## src/rtl/clock_pkg.sv

```systemverilog
// Shared definitions for the time-set sequencer: FSM states, field-select
// codes, BCD limits, field offsets inside the HHMMSS word and the per-field
// BCD increment used by the editor.
package clock_pkg;

  typedef enum logic [2:0] {
    RUN,
    SET_HR,
    SET_MIN,
    SET_SEC,
    COMMIT
  } setState_t;

  typedef enum logic [1:0] {
    FIELD_NONE = 2'd0,
    FIELD_HR   = 2'd1,
    FIELD_MIN  = 2'd2,
    FIELD_SEC  = 2'd3
  } fieldSel_t;

  localparam logic [7:0] HOUR_MAX    = 8'h23;
  localparam logic [7:0] MIN_SEC_MAX = 8'h59;

  localparam int HOUR_OFS = 16;
  localparam int MIN_OFS  = 8;
  localparam int SEC_OFS  = 0;

  // Two-digit BCD +1 that wraps at maxV. Anything that is not a valid,
  // in-range BCD value restarts the field at 00. The carry never leaves
  // the field.
  function automatic logic [7:0] bcdInc(input logic [7:0] v, input logic [7:0] maxV);
    logic [7:0] r;
    if (v[7:4] > 4'd9 || v[3:0] > 4'd9 || v >= maxV) r = 8'h00;
    else if (v[3:0] == 4'd9)                         r = {v[7:4] + 4'd1, 4'h0};
    else                                             r = {v[7:4], v[3:0] + 4'd1};
    return r;
  endfunction

endpackage

```

## src/rtl/button_debouncer.sv

```systemverilog
// Raw push-button to one-cycle press pulse: 2-flop synchronizer, optional
// stable-level filter, rising-edge detector.
// Build option: CLOCK_SET_DEBOUNCE_EN enables the stable-level filter;
// without it the synchronizer output feeds the edge detector directly.
module button_debouncer #(
  parameter int DEBOUNCE_CYCLES = 10000
) (
  input  logic clock_1MHz,
  input  logic reset,
  input  logic btn,
  output logic press
);

  logic syncA, syncB;
  logic stable, stablePrev;

  // Bring the asynchronous button into the clock domain.
  always_ff @(posedge clock_1MHz) begin
    if (reset) begin
      syncA <= 1'b0;
      syncB <= 1'b0;
    end else begin
      syncA <= btn;
      syncB <= syncA;
    end
  end

`ifdef CLOCK_SET_DEBOUNCE_EN
  localparam int CNT_W = $clog2(DEBOUNCE_CYCLES + 1);
  localparam logic [CNT_W-1:0] CNT_LAST = CNT_W'(DEBOUNCE_CYCLES - 1);

  logic [CNT_W-1:0] stableCnt;
  logic             level;

  // Accept a new level only after it has differed from the accepted one for
  // DEBOUNCE_CYCLES consecutive cycles; any bounce restarts the count.
  always_ff @(posedge clock_1MHz) begin
    if (reset) begin
      level     <= 1'b0;
      stableCnt <= '0;
    end else if (syncB == level) begin
      stableCnt <= '0;
    end else if (stableCnt == CNT_LAST) begin
      level     <= syncB;
      stableCnt <= '0;
    end else begin
      stableCnt <= stableCnt + 1'b1;
    end
  end

  assign stable = level;
`else
  assign stable = syncB;
`endif

  // Pulse for one cycle on an accepted press; releases make no pulse.
  always_ff @(posedge clock_1MHz) begin
    if (reset) begin
      stablePrev <= 1'b0;
      press      <= 1'b0;
    end else begin
      stablePrev <= stable;
      press      <= stable & ~stablePrev;
    end
  end

endmodule

```

## src/rtl/clock_set_controller.sv

```systemverilog
// Button-driven time-set sequencer: RUN -> SET_HR -> SET_MIN -> SET_SEC ->
// COMMIT. Edits a captured copy of cur_time field by field and strobes load
// for one cycle so the clock counter takes set_time.
// Build option: CLOCK_SET_DEBOUNCE_EN enables button debouncing.
module clock_set_controller
  import clock_pkg::*;
#(
  parameter int DEBOUNCE_CYCLES   = 10000,
  parameter int BLINK_HALF_CYCLES = 250000
) (
  input  logic        clock_1MHz,
  input  logic        reset,
  input  logic        btn_mode,
  input  logic        btn_inc,
  input  logic [23:0] cur_time,
  output logic [23:0] set_time,
  output logic        load,
  output logic        editing,
  output logic [1:0]  field_sel,
  output logic        blank
);

  localparam int BLINK_W = $clog2(BLINK_HALF_CYCLES + 1);
  localparam logic [BLINK_W-1:0] BLINK_LAST = BLINK_W'(BLINK_HALF_CYCLES - 1);

  setState_t          state;
  logic               modeP, incP;
  logic [BLINK_W-1:0] blinkCnt;
  logic [7:0]         curField, fieldMax, incField;

  button_debouncer #(.DEBOUNCE_CYCLES(DEBOUNCE_CYCLES)) uModeBtn (
    .clock_1MHz (clock_1MHz),
    .reset      (reset),
    .btn        (btn_mode),
    .press      (modeP)
  );

  button_debouncer #(.DEBOUNCE_CYCLES(DEBOUNCE_CYCLES)) uIncBtn (
    .clock_1MHz (clock_1MHz),
    .reset      (reset),
    .btn        (btn_inc),
    .press      (incP)
  );

  // Incremented value of whichever field the current state is editing.
  always_comb begin
    curField = set_time[SEC_OFS +: 8];
    fieldMax = MIN_SEC_MAX;
    case (state)
      SET_HR: begin
        curField = set_time[HOUR_OFS +: 8];
        fieldMax = HOUR_MAX;
      end
      SET_MIN: curField = set_time[MIN_OFS +: 8];
      default: ;
    endcase
    incField = bcdInc(curField, fieldMax);
  end

  // Edit sequencer with registered outputs; mode beats a same-cycle inc,
  // and every state entry or accepted inc restarts the blink visible.
  always_ff @(posedge clock_1MHz) begin
    if (reset) begin
      state     <= RUN;
      set_time  <= '0;
      load      <= 1'b0;
      editing   <= 1'b0;
      field_sel <= FIELD_NONE;
      blank     <= 1'b0;
      blinkCnt  <= '0;
    end else begin
      load <= 1'b0;
      unique case (state)
        RUN: begin
          if (modeP) begin
            set_time  <= cur_time;
            state     <= SET_HR;
            editing   <= 1'b1;
            field_sel <= FIELD_HR;
            blank     <= 1'b0;
            blinkCnt  <= '0;
          end
        end
        SET_HR, SET_MIN, SET_SEC: begin
          if (modeP) begin
            blank    <= 1'b0;
            blinkCnt <= '0;
            case (state)
              SET_HR: begin
                state     <= SET_MIN;
                field_sel <= FIELD_MIN;
              end
              SET_MIN: begin
                state     <= SET_SEC;
                field_sel <= FIELD_SEC;
              end
              default: begin
                state     <= COMMIT;
                editing   <= 1'b0;
                field_sel <= FIELD_NONE;
                load      <= 1'b1;
              end
            endcase
          end else if (incP) begin
            blank    <= 1'b0;
            blinkCnt <= '0;
            case (state)
              SET_HR:  set_time[HOUR_OFS +: 8] <= incField;
              SET_MIN: set_time[MIN_OFS +: 8]  <= incField;
              default: set_time[SEC_OFS +: 8]  <= incField;
            endcase
          end else if (blinkCnt == BLINK_LAST) begin
            blinkCnt <= '0;
            blank    <= ~blank;
          end else begin
            blinkCnt <= blinkCnt + 1'b1;
          end
        end
        COMMIT: state <= RUN;
        default: begin
          state     <= RUN;
          editing   <= 1'b0;
          field_sel <= FIELD_NONE;
          blank     <= 1'b0;
        end
      endcase
    end
  end

endmodule

```

## config.mk

```make
export PLATFORM = ihp-sg13g2
export DESIGN_NAME = clock_set_controller
export DESIGN_NICKNAME = d
export VERILOG_FILES = /design/src/rtl/clock_pkg.sv /design/src/rtl/button_debouncer.sv /design/src/rtl/clock_set_controller.sv
export SDC_FILE = /design/constraint.sdc
export NUM_CORES = 1
export LEC_CHECK = 0
export BUFFER_PORTS_ARGS = -buffer_cell sg13g2_buf_2
export CAP_MARGIN = 20
export CORE_MARGIN = 25
export CORE_UTILIZATION = 45
export CTS_CLUSTER_DIAMETER = 50
export DETAILED_ROUTE_END_ITERATION = 6
export PLACE_DENSITY = 0.71
export SLEW_MARGIN = 20
export SYNTH_ARGS = -nofsm -noshare
export SYNTH_HDL_FRONTEND = slang
export SYNTH_HIERARCHICAL = 1
export SYNTH_SLANG_ARGS = --single-unit
```

## constraint.sdc

```tcl
create_clock -name clock_1MHz -period 1.7 [get_ports clock_1MHz]
set_clock_uncertainty 0.1 [all_clocks]
set_input_delay 0 -clock clock_1MHz [delete_from_list [all_inputs] [get_ports clock_1MHz]]
set_output_delay 0 -clock clock_1MHz [all_outputs]
set_load 0.005 [all_outputs]
```

==> summary.txt, run 1 <==
Outcome
  – Status: finished with violations
  – Failing checks: fanout limit

STA
  – Slew headroom: 86.0%
  – Measured slew at the worst slew-check pin: 351 ps
  – Peak Freq: 597 MHz
  – Max-slew violation count: 0
  – Final setup viols: 0
  – Worst hold margin: 103 ps
  – RSZ-0062 raised after global routing: true
  – Max-fanout violation count: 1
  – Crit share post-route: 98.5%
  – Final setup margin: 25.4 ps
  – Final hold vios: 0
  – Final worst path period need: 1670 ps

Die
  – Die height: 167 um
  – Initial core utilization: 46.7%
  – Well Taps: 0
  – Die W: 167 um
  – Row count: 30
  – IO Count: 57
  – Total core area: 0.0132 mm^2
  – Die area: 0.0279 mm^2

Power and ir drop
  – Clock share of power: 34.3%
  – Pwr dens: 401 mW/mm^2
  – Combinational Power Share: 7.8%
  – Int Pwr: 2.74 mW
  – Sw frac: 16.7%
  – Total design power: 3.28 mW
  – VDD IR max: 0.00438 V
  – Seq pwr share: 58.0%
  – Switch Pwr: 0.548 mW
  – Lkg Pwr: 360 nW

GRT
  – First-pass GRT wire length: 21200 um
  – Vias in the first global route: 3425
  – GRT Overall Usage: 6.62%
  – Largest net degree at the start of global routing: 17
  – Gr ovfl total: 0
  – Initial antenna violation count: 0

Logic synthesis
  – Mean post-synth cell area: 15.7 um^2
  – Cells after Synth: 393
  – Synthesis Warnings: 5
  – Post-synth cell types: 37
  – Sequential area share after synthesis: 46.2%
  – Mapped cell area: 0.00615 mm^2
  – Seq cells post-synth: 58

Clocking
  – CTS Buf Count: 17
  – Clock root cell: buf_4
  – Maximum buffer depth of the clock tree: 2
  – Skew-Pair Late Insertion Delay: 340 ps
  – CTS tree: done
  – CTS H-Tree Depth: 4
  – CTS sink cnt: 58
  – CTS clk-pin slew, worst paths: 30 ps

Finish
  – Diodes inserted: 0
  – Nets@finish: 610
  – Area growth syn-to-layout: 33.0%
  – Share of layout cells above drive strength 1: 18.4%

Placement
  – Placer Congestion: 0.530
  – Post-DP HPWL: 10400 um
  – Port bufs: 56
  – Dpl ws: -5.77 ps

Setup path
  – CP endpoint kind: flip-flop
  – Worst Path Buf+Inv: 3
  – Worst Path Max Fanout: 7
  – CP most frequent cell: buf_8
  – CP cell instances: buf_8, buf_8, nor2b_2, o21ai_1, nand3_1, nor4_2, buf_2, a21oi_2, or4_1, a221oi_1
  – Worst Path Arrival: 1770 ps
  – Type of origin of the critical path: flip-flop
  – Crit path kind: reg -> reg
  – Worst path max stage delay: 230 ps
  – CP max-delay cell: or4_1
  – Largest delay contributor family on the critical path: simple AND/OR/NAND/NOR gates
  – Critical Path RT: 1790 ps

Drt
  – DRT antenna net count: 0
  – Vias: 3415
  – Routed wire length: 13500 um
  – Vias/cell: 5.83
  – DR iter-0 viols: 220
  – DRT Pass-1 Iters: 4
  – Post-route DRC: 0
  – Drt wl/cell: 23.1 um

Min path
  – Worst min path class: in -> reg

Run
  – Number of max-cap violations: 0
## worst paths after layout
path | from | endpoint | slack, ps | cells past startpoint
setup / recovery | state[0] | set_time[21] | 30 | 10
hold / removal | btn_mode | uModeBtn/syncA | 100 | 3
setup reg to reg | state[0] | set_time[21] | 30 | 10
hold reg to reg | uIncBtn/stablePrev | uIncBtn/press | 130 | 1
## Yosys cell counts (all sizes together)
cell,n,area share [%]
a21o,2,0.41
a21oi,42,6.2
a221oi,25,5.9
a22oi,8,1.4
and2,12,1.8
and3,8,1.7
and4,1,0.24
buf,24,4.5
dfrbpq,58,46
inv,27,2.4
mux2,2,0.59
nand2,23,2.7
nand2b,8,1.2
nand3,16,2.4
nand3b,6,1.2
nand4,5,0.88
nor2,28,3.5
nor2b,17,2.7
nor3,15,2.3
nor4,8,1.8
o21ai,31,4.6
or2,5,0.74
or3,4,0.83
or4,2,0.47
tiehi,3,0.35
xnor2,7,1.7
xor2,6,1.4
## flip-flops by register name, summed over array words and instances (netlist names), 2 cells and up
signal and flops:
blinkCnt 18, field_sel 2, set_time 24, state 3
## metrics by stage
| stage | utilization, % | instance area [um^2] | TNS [ps] | instances |
|---|---|---|---|---|
| 2_1_floorplan | - | 6550 | 0 | 448 |
| 3_3_place_gp | 54.4 | 7170 | 0 | 527 |
| 3_5_place_dp | 54.4 | 7170 | -7.18 | 527 |
| 4_1_cts | 61.2 | 8070 | 0 | 580 |
| 5_1_grt | 62.1 | 8180 | -152 | 586 |
| 6_report | 62.1 | 8180 | 0 | 586 |
## worst min-delay path, cell delays in order
cell           delay [ps]
dlygate4sd3_1         360
buf_2                  70
nor2b_1                70
## power by group through the flow
stage / clock [mW] / sequential (mW) / combinational (mW)
final: 1.13 / 1.90 / 0.255
after global routing: 1.21 / 1.91 / 0.282
after CTS: 1.16 / 1.90 / 0.243
after detailed placement: 0 / 1.92 / 0.202
after global placement: 0 / 1.92 / 0.198
after floorplan: 0 / 1.92 / 0.126
## cells in the final DEF, fill, tap and decap left out, types with 3 or more instances in the layout
| cell type | count |
|---|---|
| a221oi_1 | 25 |
| o21ai_1 | 31 |
| nand2b_1 | 7 |
| or3_1 | 4 |
| nor4_1 | 6 |
| and2_1 | 12 |
| inv_1 | 32 |
| nand2_1 | 23 |
| buf_2 | 64 |
| or2_1 | 5 |
| xnor2_1 | 7 |
| nor2_2 | 4 |
| and3_2 | 4 |
| a22oi_1 | 8 |
| nor3_1 | 12 |
| tiehi | 58 |
| and3_1 | 4 |
| nor2b_1 | 13 |
| xor2_1 | 6 |
| a21oi_1 | 41 |
| nor2_1 | 24 |
| dfrbpq_1 | 56 |
| dlygate4sd3_1 | 28 |
| buf_1 | 42 |
| nor2b_2 | 4 |
| buf_8 | 20 |
| nand4_1 | 5 |
| nand3b_1 | 6 |
| nand3_1 | 16 |
| nor3_2 | 3 |
## layer usage
metal	vias up	share of wire (%)	wire length, um	track usage [%]
Metal5	-	0	0	0
Metal4	0	5.8	783	0.397
Metal3	126	42	5730	10.2
Metal2	1518	52	7000	16.6
Metal1	1771	-	-	-
## logic make-up (layout without fill, tap and decap cells)
logic type	Yosys count	count (layout)	synth area share (%)
flip-flops	58	58	46.2
AND/OR/NAND/NOR	158	158	24.3
AO/OA/AOI/OAI	108	108	18.5
other	3	58	0.354
XOR/XNOR	13	13	3.07
buffers and inverters	51	189	6.96
multiplexers	2	2	0.590
## cell type report
type / instances / area [um^2]
clock buffer: 17 / 392
sequential: 58 / 2840
tie: 58 / 421
clock inverter: 6 / 32.7
inverter: 27 / 149
timing repair buffer: 139 / 1450
fill: 694 / 4990
multi-input combinational: 281 / 2890
## what timing repair did
item,CTS,global route
setup buffers,2,7
resized for setup,1,16
hold buffers,28,0
hold endpoints to repair,48,0
setup endpoints to repair,5,29
pin swaps,1,11
Power figures use the tool's default switching activity.
==> run 2, diff against run 1 <==
--- a/config.mk
+++ b/config.mk
@@ -11,7 +11,7 @@
 export CORE_UTILIZATION = 45
 export CTS_CLUSTER_DIAMETER = 50
 export DETAILED_ROUTE_END_ITERATION = 6
-export PLACE_DENSITY = 0.71
+export PLACE_DENSITY = 0.76
 export SLEW_MARGIN = 20
 export SYNTH_ARGS = -nofsm -noshare
 export SYNTH_HDL_FRONTEND = slang
==> run 2 against run 1 <==
Compared with the run above: the flow finishes with violations (fanout limit, setup timing); highest routed layer unchanged; clock-buffer cell count is the same; largest cell class unchanged; clock power is essentially flat; via count grew 2.2%; sequential share of layout area is essentially flat; critical path type unchanged; setup slack lost 41 ps.
==> summary.txt, run 2 (same netlist as run 1, synthesis figures left out) <==
Outcome
  – Status: finished with violations
  – Failing checks: fanout limit, setup timing

Finish
  – Share of layout cells above drive strength 1: 18.4%
  – Fin util: 62.2%
  – Most frequent cells in the layout: 65 x buf_2, 58 x tiehi, 56 x dfrbpq_1
  – Final instance area: 0.00819 mm^2
  – Diodes inserted: 0
  – Biggest regs: set_time x24, blinkCnt x18, state x3
  – Reg with most FFs: set_time
  – Area growth syn-to-layout: 33.2%
  – Most common cell after layout, fill and taps aside: buf_2
  – Number of flip-flops under the largest register name: 24
  – Nets@finish: 612

GRT
  – First-pass GRT wire length: 21400 um
  – Largest net degree at the start of global routing: 17
  – Initial antenna violation count: 0
  – Vias in the first global route: 3382
  – GRT Overall Usage: 6.60%
  – Gr ovfl total: 0

Setup path
  – Worst Path Arrival: 1800 ps
  – Critical path launch point: state[0]
  – R2R Setup Slk: -20 ps
  – Worst reg2reg endpoint: set_time[13]
  – R2r startpoint: state[0]
  – Crit path kind: reg -> reg
  – FF-to-FF path depth: 10
  – Worst Path Max Fanout: 8
  – Critical Path RT: 1780 ps
  – CP endpoint kind: flip-flop
  – Type of origin of the critical path: flip-flop

STA
  – Measured slew at the worst slew-check pin: 331 ps
  – Peak Freq: 583 MHz
  – Max-fanout violation count: 1
  – Final hold vios: 0
  – Slew headroom: 86.8%
  – Crit share post-route: 101%
  – Final setup viols: 2
  – RSZ-0062 raised after global routing: true
  – Max-slew violation count: 0
  – Final setup margin: -16.1 ps
  – Final worst path period need: 1720 ps

Drt
  – Vias/cell: 5.93
  – Drt wl/cell: 22.9 um
  – Post-route DRC: 0
  – Metal3 routed WL: 5820 um
  – DRT antenna net count: 0
  – Vias: 3489
  – Max layer used: Metal4
  – DRT Pass-1 Iters: 5
  – Routed wire length: 13500 um
  – Metal2 Wirelength: 7010 um
  – Metal4 routed WL: 666 um
  – DR iter-0 viols: 211

Placement
  – Placer Congestion: 0.513
  – Placed Area: 0.00715 mm^2
  – Post-DP HPWL: 10400 um
  – Port bufs: 56

Run
  – Number of max-cap violations: 0

Clocking
  – CTS clk-pin slew, worst paths: 30 ps
  – CTS Buf Count: 17
  – Skew-Pair Late Insertion Delay: 330 ps
  – Maximum buffer depth of the clock tree: 2
  – Clock root cell: buf_4
  – CTS H-Tree Depth: 4
  – CTS tree: done
  – CTS sink cnt: 58

Min path
  – Worst min path class: in -> reg
  – Hold endpoint: uIncBtn/syncA
  – Hold depth: 3
  – HP Start: btn_inc

Die
  – Die height: 167 um
  – Die area: 0.0279 mm^2
  – Row count: 30
  – IO Count: 57
  – Initial core utilization: 46.7%
  – Die W: 167 um
  – Well Taps: 0
  – Total core area: 0.0132 mm^2

Power and ir drop
  – VDD IR max: 0.00442 V
  – Lkg Pwr: 364 nW
  – Pwr dens: 402 mW/mm^2
## run 2: how the worst max path moves through the flow
stage                    to  slack, ps  cells past startpoint
2_1_floorplan  set_time[21]        170                      8
3_3_place_gp   set_time[13]         10                      8
3_5_place_dp   set_time[13]         -5                      8
4_1_cts        set_time[13]        0.1                      8
5_1_grt        set_time[13]       -140                      9
6_report       set_time[13]        -20                     10
## run 2: area by class of cell
class / count / area [um^2]
Fill cell: 673 / 4980
Multi-Input combinational cell: 281 / 2880
Sequential cell: 58 / 2840
Timing Repair Buffer: 141 / 1470
Tie cell: 58 / 421
Clock buffer: 17 / 392
Inverter: 27 / 149
Clock inverter: 6 / 32.7
## run 2: metrics by stage
stage	power, mW	setup WS (ps)	instances	setup TNS, ps	hold slack (ps)
4_1_cts	3.30	0.149	579	0	84.0
3_5_place_dp	2.12	-5.23	526	-10.2	56.5
2_1_floorplan	2.04	166	448	0	-47.2
3_3_place_gp	2.12	14.1	526	0	55.3
5_1_grt	3.40	-139	588	-1590	78.8
6_report	3.29	-16.1	588	-18.7	96.9
## run 2: report_power, final
group	internal (mW)	switching [mW]	total (mW)
combinational	0.126	0.125	0.251
clock	0.718	0.417	1.14
sequential	1.89	0.0173	1.90
total	2.73	0.559	3.29
## run 2: metal layers
layer	GRT usage (%)	up-vias
Metal5	0	-
Metal1	-	1772
Metal3	10.1	142
Metal2	17.0	1575
Metal4	0.0952	0
## run 2: repair_timing
item                                    4_1_cts  5_1_grt
hold endpoints to repair                     42        0
hold buffers                                 27        0
gates resized for setup                       0       17
endpoints found under the setup margin        3       34
setup buffers                                 3        9
pin swaps                                     3       21
## run 2: worst max-delay path: stages (launching register included)
cell      delay, ps
dfrbpq_2        210
buf_4           100
buf_1            90
nand3_1          50
o21ai_1          90
buf_1            90
a21o_1          100
a221oi_1        150
a221oi_1        140
or4_1           280
a221oi_1        170
==> run 3, diff against run 2 <==
--- a/config.mk
+++ b/config.mk
@@ -8,10 +8,10 @@
 export BUFFER_PORTS_ARGS = -buffer_cell sg13g2_buf_2
 export CAP_MARGIN = 20
 export CORE_MARGIN = 25
-export CORE_UTILIZATION = 45
+export CORE_UTILIZATION = 40
 export CTS_CLUSTER_DIAMETER = 50
 export DETAILED_ROUTE_END_ITERATION = 6
-export PLACE_DENSITY = 0.76
+export PLACE_DENSITY = 0.7
 export SLEW_MARGIN = 20
 export SYNTH_ARGS = -nofsm -noshare
 export SYNTH_HDL_FRONTEND = slang
==> run 3 against run 2 <==
Compared with the run above: hold slack got worse by 8.3 ps; the flow finishes with violations (fanout limit); largest power group unchanged; global-route usage decreased by 0.33 points; final area increased by 1.0%; total power increased by 0.44%; critical path depth decreased by 2; fmax increased by 1.0%; via count decreased by 0.23%; register-to-register slack improved by 20 ps; combinational power increased by 4%; clock-buffer cell count unchanged; sequential power about the same.
==> summary.txt, run 3 (same netlist as run 1, synthesis figures left out) <==
Clocking
  – Clock root cell: buf_4
  – CTS tree: done
  – CTS Buf Count: 17
  – Maximum buffer depth of the clock tree: 2
  – CTS sink cnt: 58
  – Skew-Pair Late Insertion Delay: 330 ps
  – CTS clk-pin slew, worst paths: 30 ps
  – CTS H-Tree Depth: 4

Finish
  – Fill count: 854
  – Most common cell after layout, fill and taps aside: buf_2
  – Share of layout cells above drive strength 1: 18.5%
  – Area growth syn-to-layout: 34.5%
  – Biggest regs: set_time x24, blinkCnt x18, state x3
  – Final instance area: 0.00827 mm^2
  – Nets@finish: 618
  – Most frequent cells in the layout: 66 x buf_2, 58 x tiehi, 55 x dfrbpq_1
  – Diodes inserted: 0
  – Reg with most FFs: set_time
  – Number of flip-flops under the largest register name: 24

Min path
  – Worst min path class: in -> reg
  – HP Start: reset

Drt
  – DRT antenna net count: 0
  – Vias/cell: 5.86
  – Post-route DRC: 0
  – DRT Pass-1 Iters: 5
  – DR iter-0 viols: 237
  – Drt wl/cell: 23.6 um
  – Vias: 3481
  – Routed wire length: 14000 um

Placement
  – Port bufs: 56
  – Placer Congestion: 0.525
  – Placed Area: 0.00718 mm^2
  – Post-DP HPWL: 10500 um

STA
  – RSZ-0062 raised after global routing: true
  – Max-fanout violation count: 1
  – Final setup viols: 0
  – Crit share post-route: 99.9%
  – Measured slew at the worst slew-check pin: 329 ps
  – Final worst path period need: 1700 ps
  – Peak Freq: 589 MHz
  – Slew headroom: 86.9%
  – Final TNS setup: 0 ps
  – Max-slew violation count: 0
  – Final hold vios: 0

Power and ir drop
  – Pwr dens: 400 mW/mm^2
  – Lkg Pwr: 459 nW
  – VDD IR max: 0.0145 V

Setup path
  – Critical path launch point: state[0]
  – CP endpoint kind: flip-flop
  – R2r startpoint: state[0]
  – Crit path kind: reg -> reg
  – Worst Path Max Fanout: 7
  – R2R Setup Slk: 2 ps
  – Type of origin of the critical path: flip-flop
  – Critical Path RT: 1790 ps
  – Worst Path Arrival: 1790 ps

GRT
  – Vias in the first global route: 3418
  – Gr ovfl total: 0
  – Initial antenna violation count: 0
  – First-pass GRT wire length: 22000 um
  – GRT Overall Usage: 6.27%
  – Largest net degree at the start of global routing: 17

Die
  – Well Taps: 0
  – IO Count: 57
  – Die W: 174 um
  – Initial core utilization: 41.2%
  – Die area: 0.0303 mm^2
  – Total core area: 0.0149 mm^2
  – Die height: 174 um
  – Row count: 32

Outcome
  – Status: finished with violations
  – Failing checks: fanout limit

Run
  – Number of max-cap violations: 0
run 3: what timing repair did:
item / CTS / global route
gates cloned: 0 / 0
resized for setup: 8 / 14
setup buffers: 4 / 11
setup endpoints to repair: 16 / 24
pin swaps: 4 / 14
endpoints found under the hold margin: 46 / 0
hold buffers: 27 / 0
run 3: layer usage:
metal | wire length [um] | GRT usage, %
Metal5 | 17 | 0
Metal4 | 519 | 0
Metal3 | 5910 | 9.25
Metal2 | 7560 | 16.7
run 3: per-stage QoR:
step | setup WS [ps] | power (mW) | hold WS, ps | instances | utilization (%)
6_report | 1.58 | 3.31 | 88.6 | 594 | 55.4
5_1_grt | -95.7 | 3.43 | 66.2 | 594 | 55.4
4_1_cts | 10.4 | 3.32 | 78.9 | 583 | 54.3
3_5_place_dp | -48.4 | 2.12 | 58.0 | 529 | 48.1
3_3_place_gp | -0.661 | 2.12 | 54.9 | 529 | 48.1
2_1_floorplan | 166 | 2.04 | -47.2 | 448 | -
run 3: final cells by class:
cell class                 instances  area, um^2  share of cell area [%]
tie                               58         421                    5.09
clock inverter                     6        32.7                   0.395
inverter                          27         149                    1.80
sequential                        58        2850                    34.4
clock buffer                      17         392                    4.74
timing repair buffer             147        1570                    19.0
multi-input combinational        281        2860                    34.6
run 3: final timing paths:
path                     to  cells after the start
max            set_time[14]                      8
min            blinkCnt[14]                      3
max reg2reg    set_time[14]                      8
min reg2reg  uModeBtn/press                      1
run 3: power by group:
group          internal, mW  switching [mW]
Sequential             1.89          0.0169
Combinational         0.134           0.127
Clock                 0.719           0.422
run 3: critical path, cell delays in order (launching register included):
cell,delay [ps]
dfrbpq_2,240
buf_2,100
nor2_2,70
o21ai_1,130
nand3_1,170
nor4_2,260
a21oi_1,120
or4_1,210
a221oi_1,150
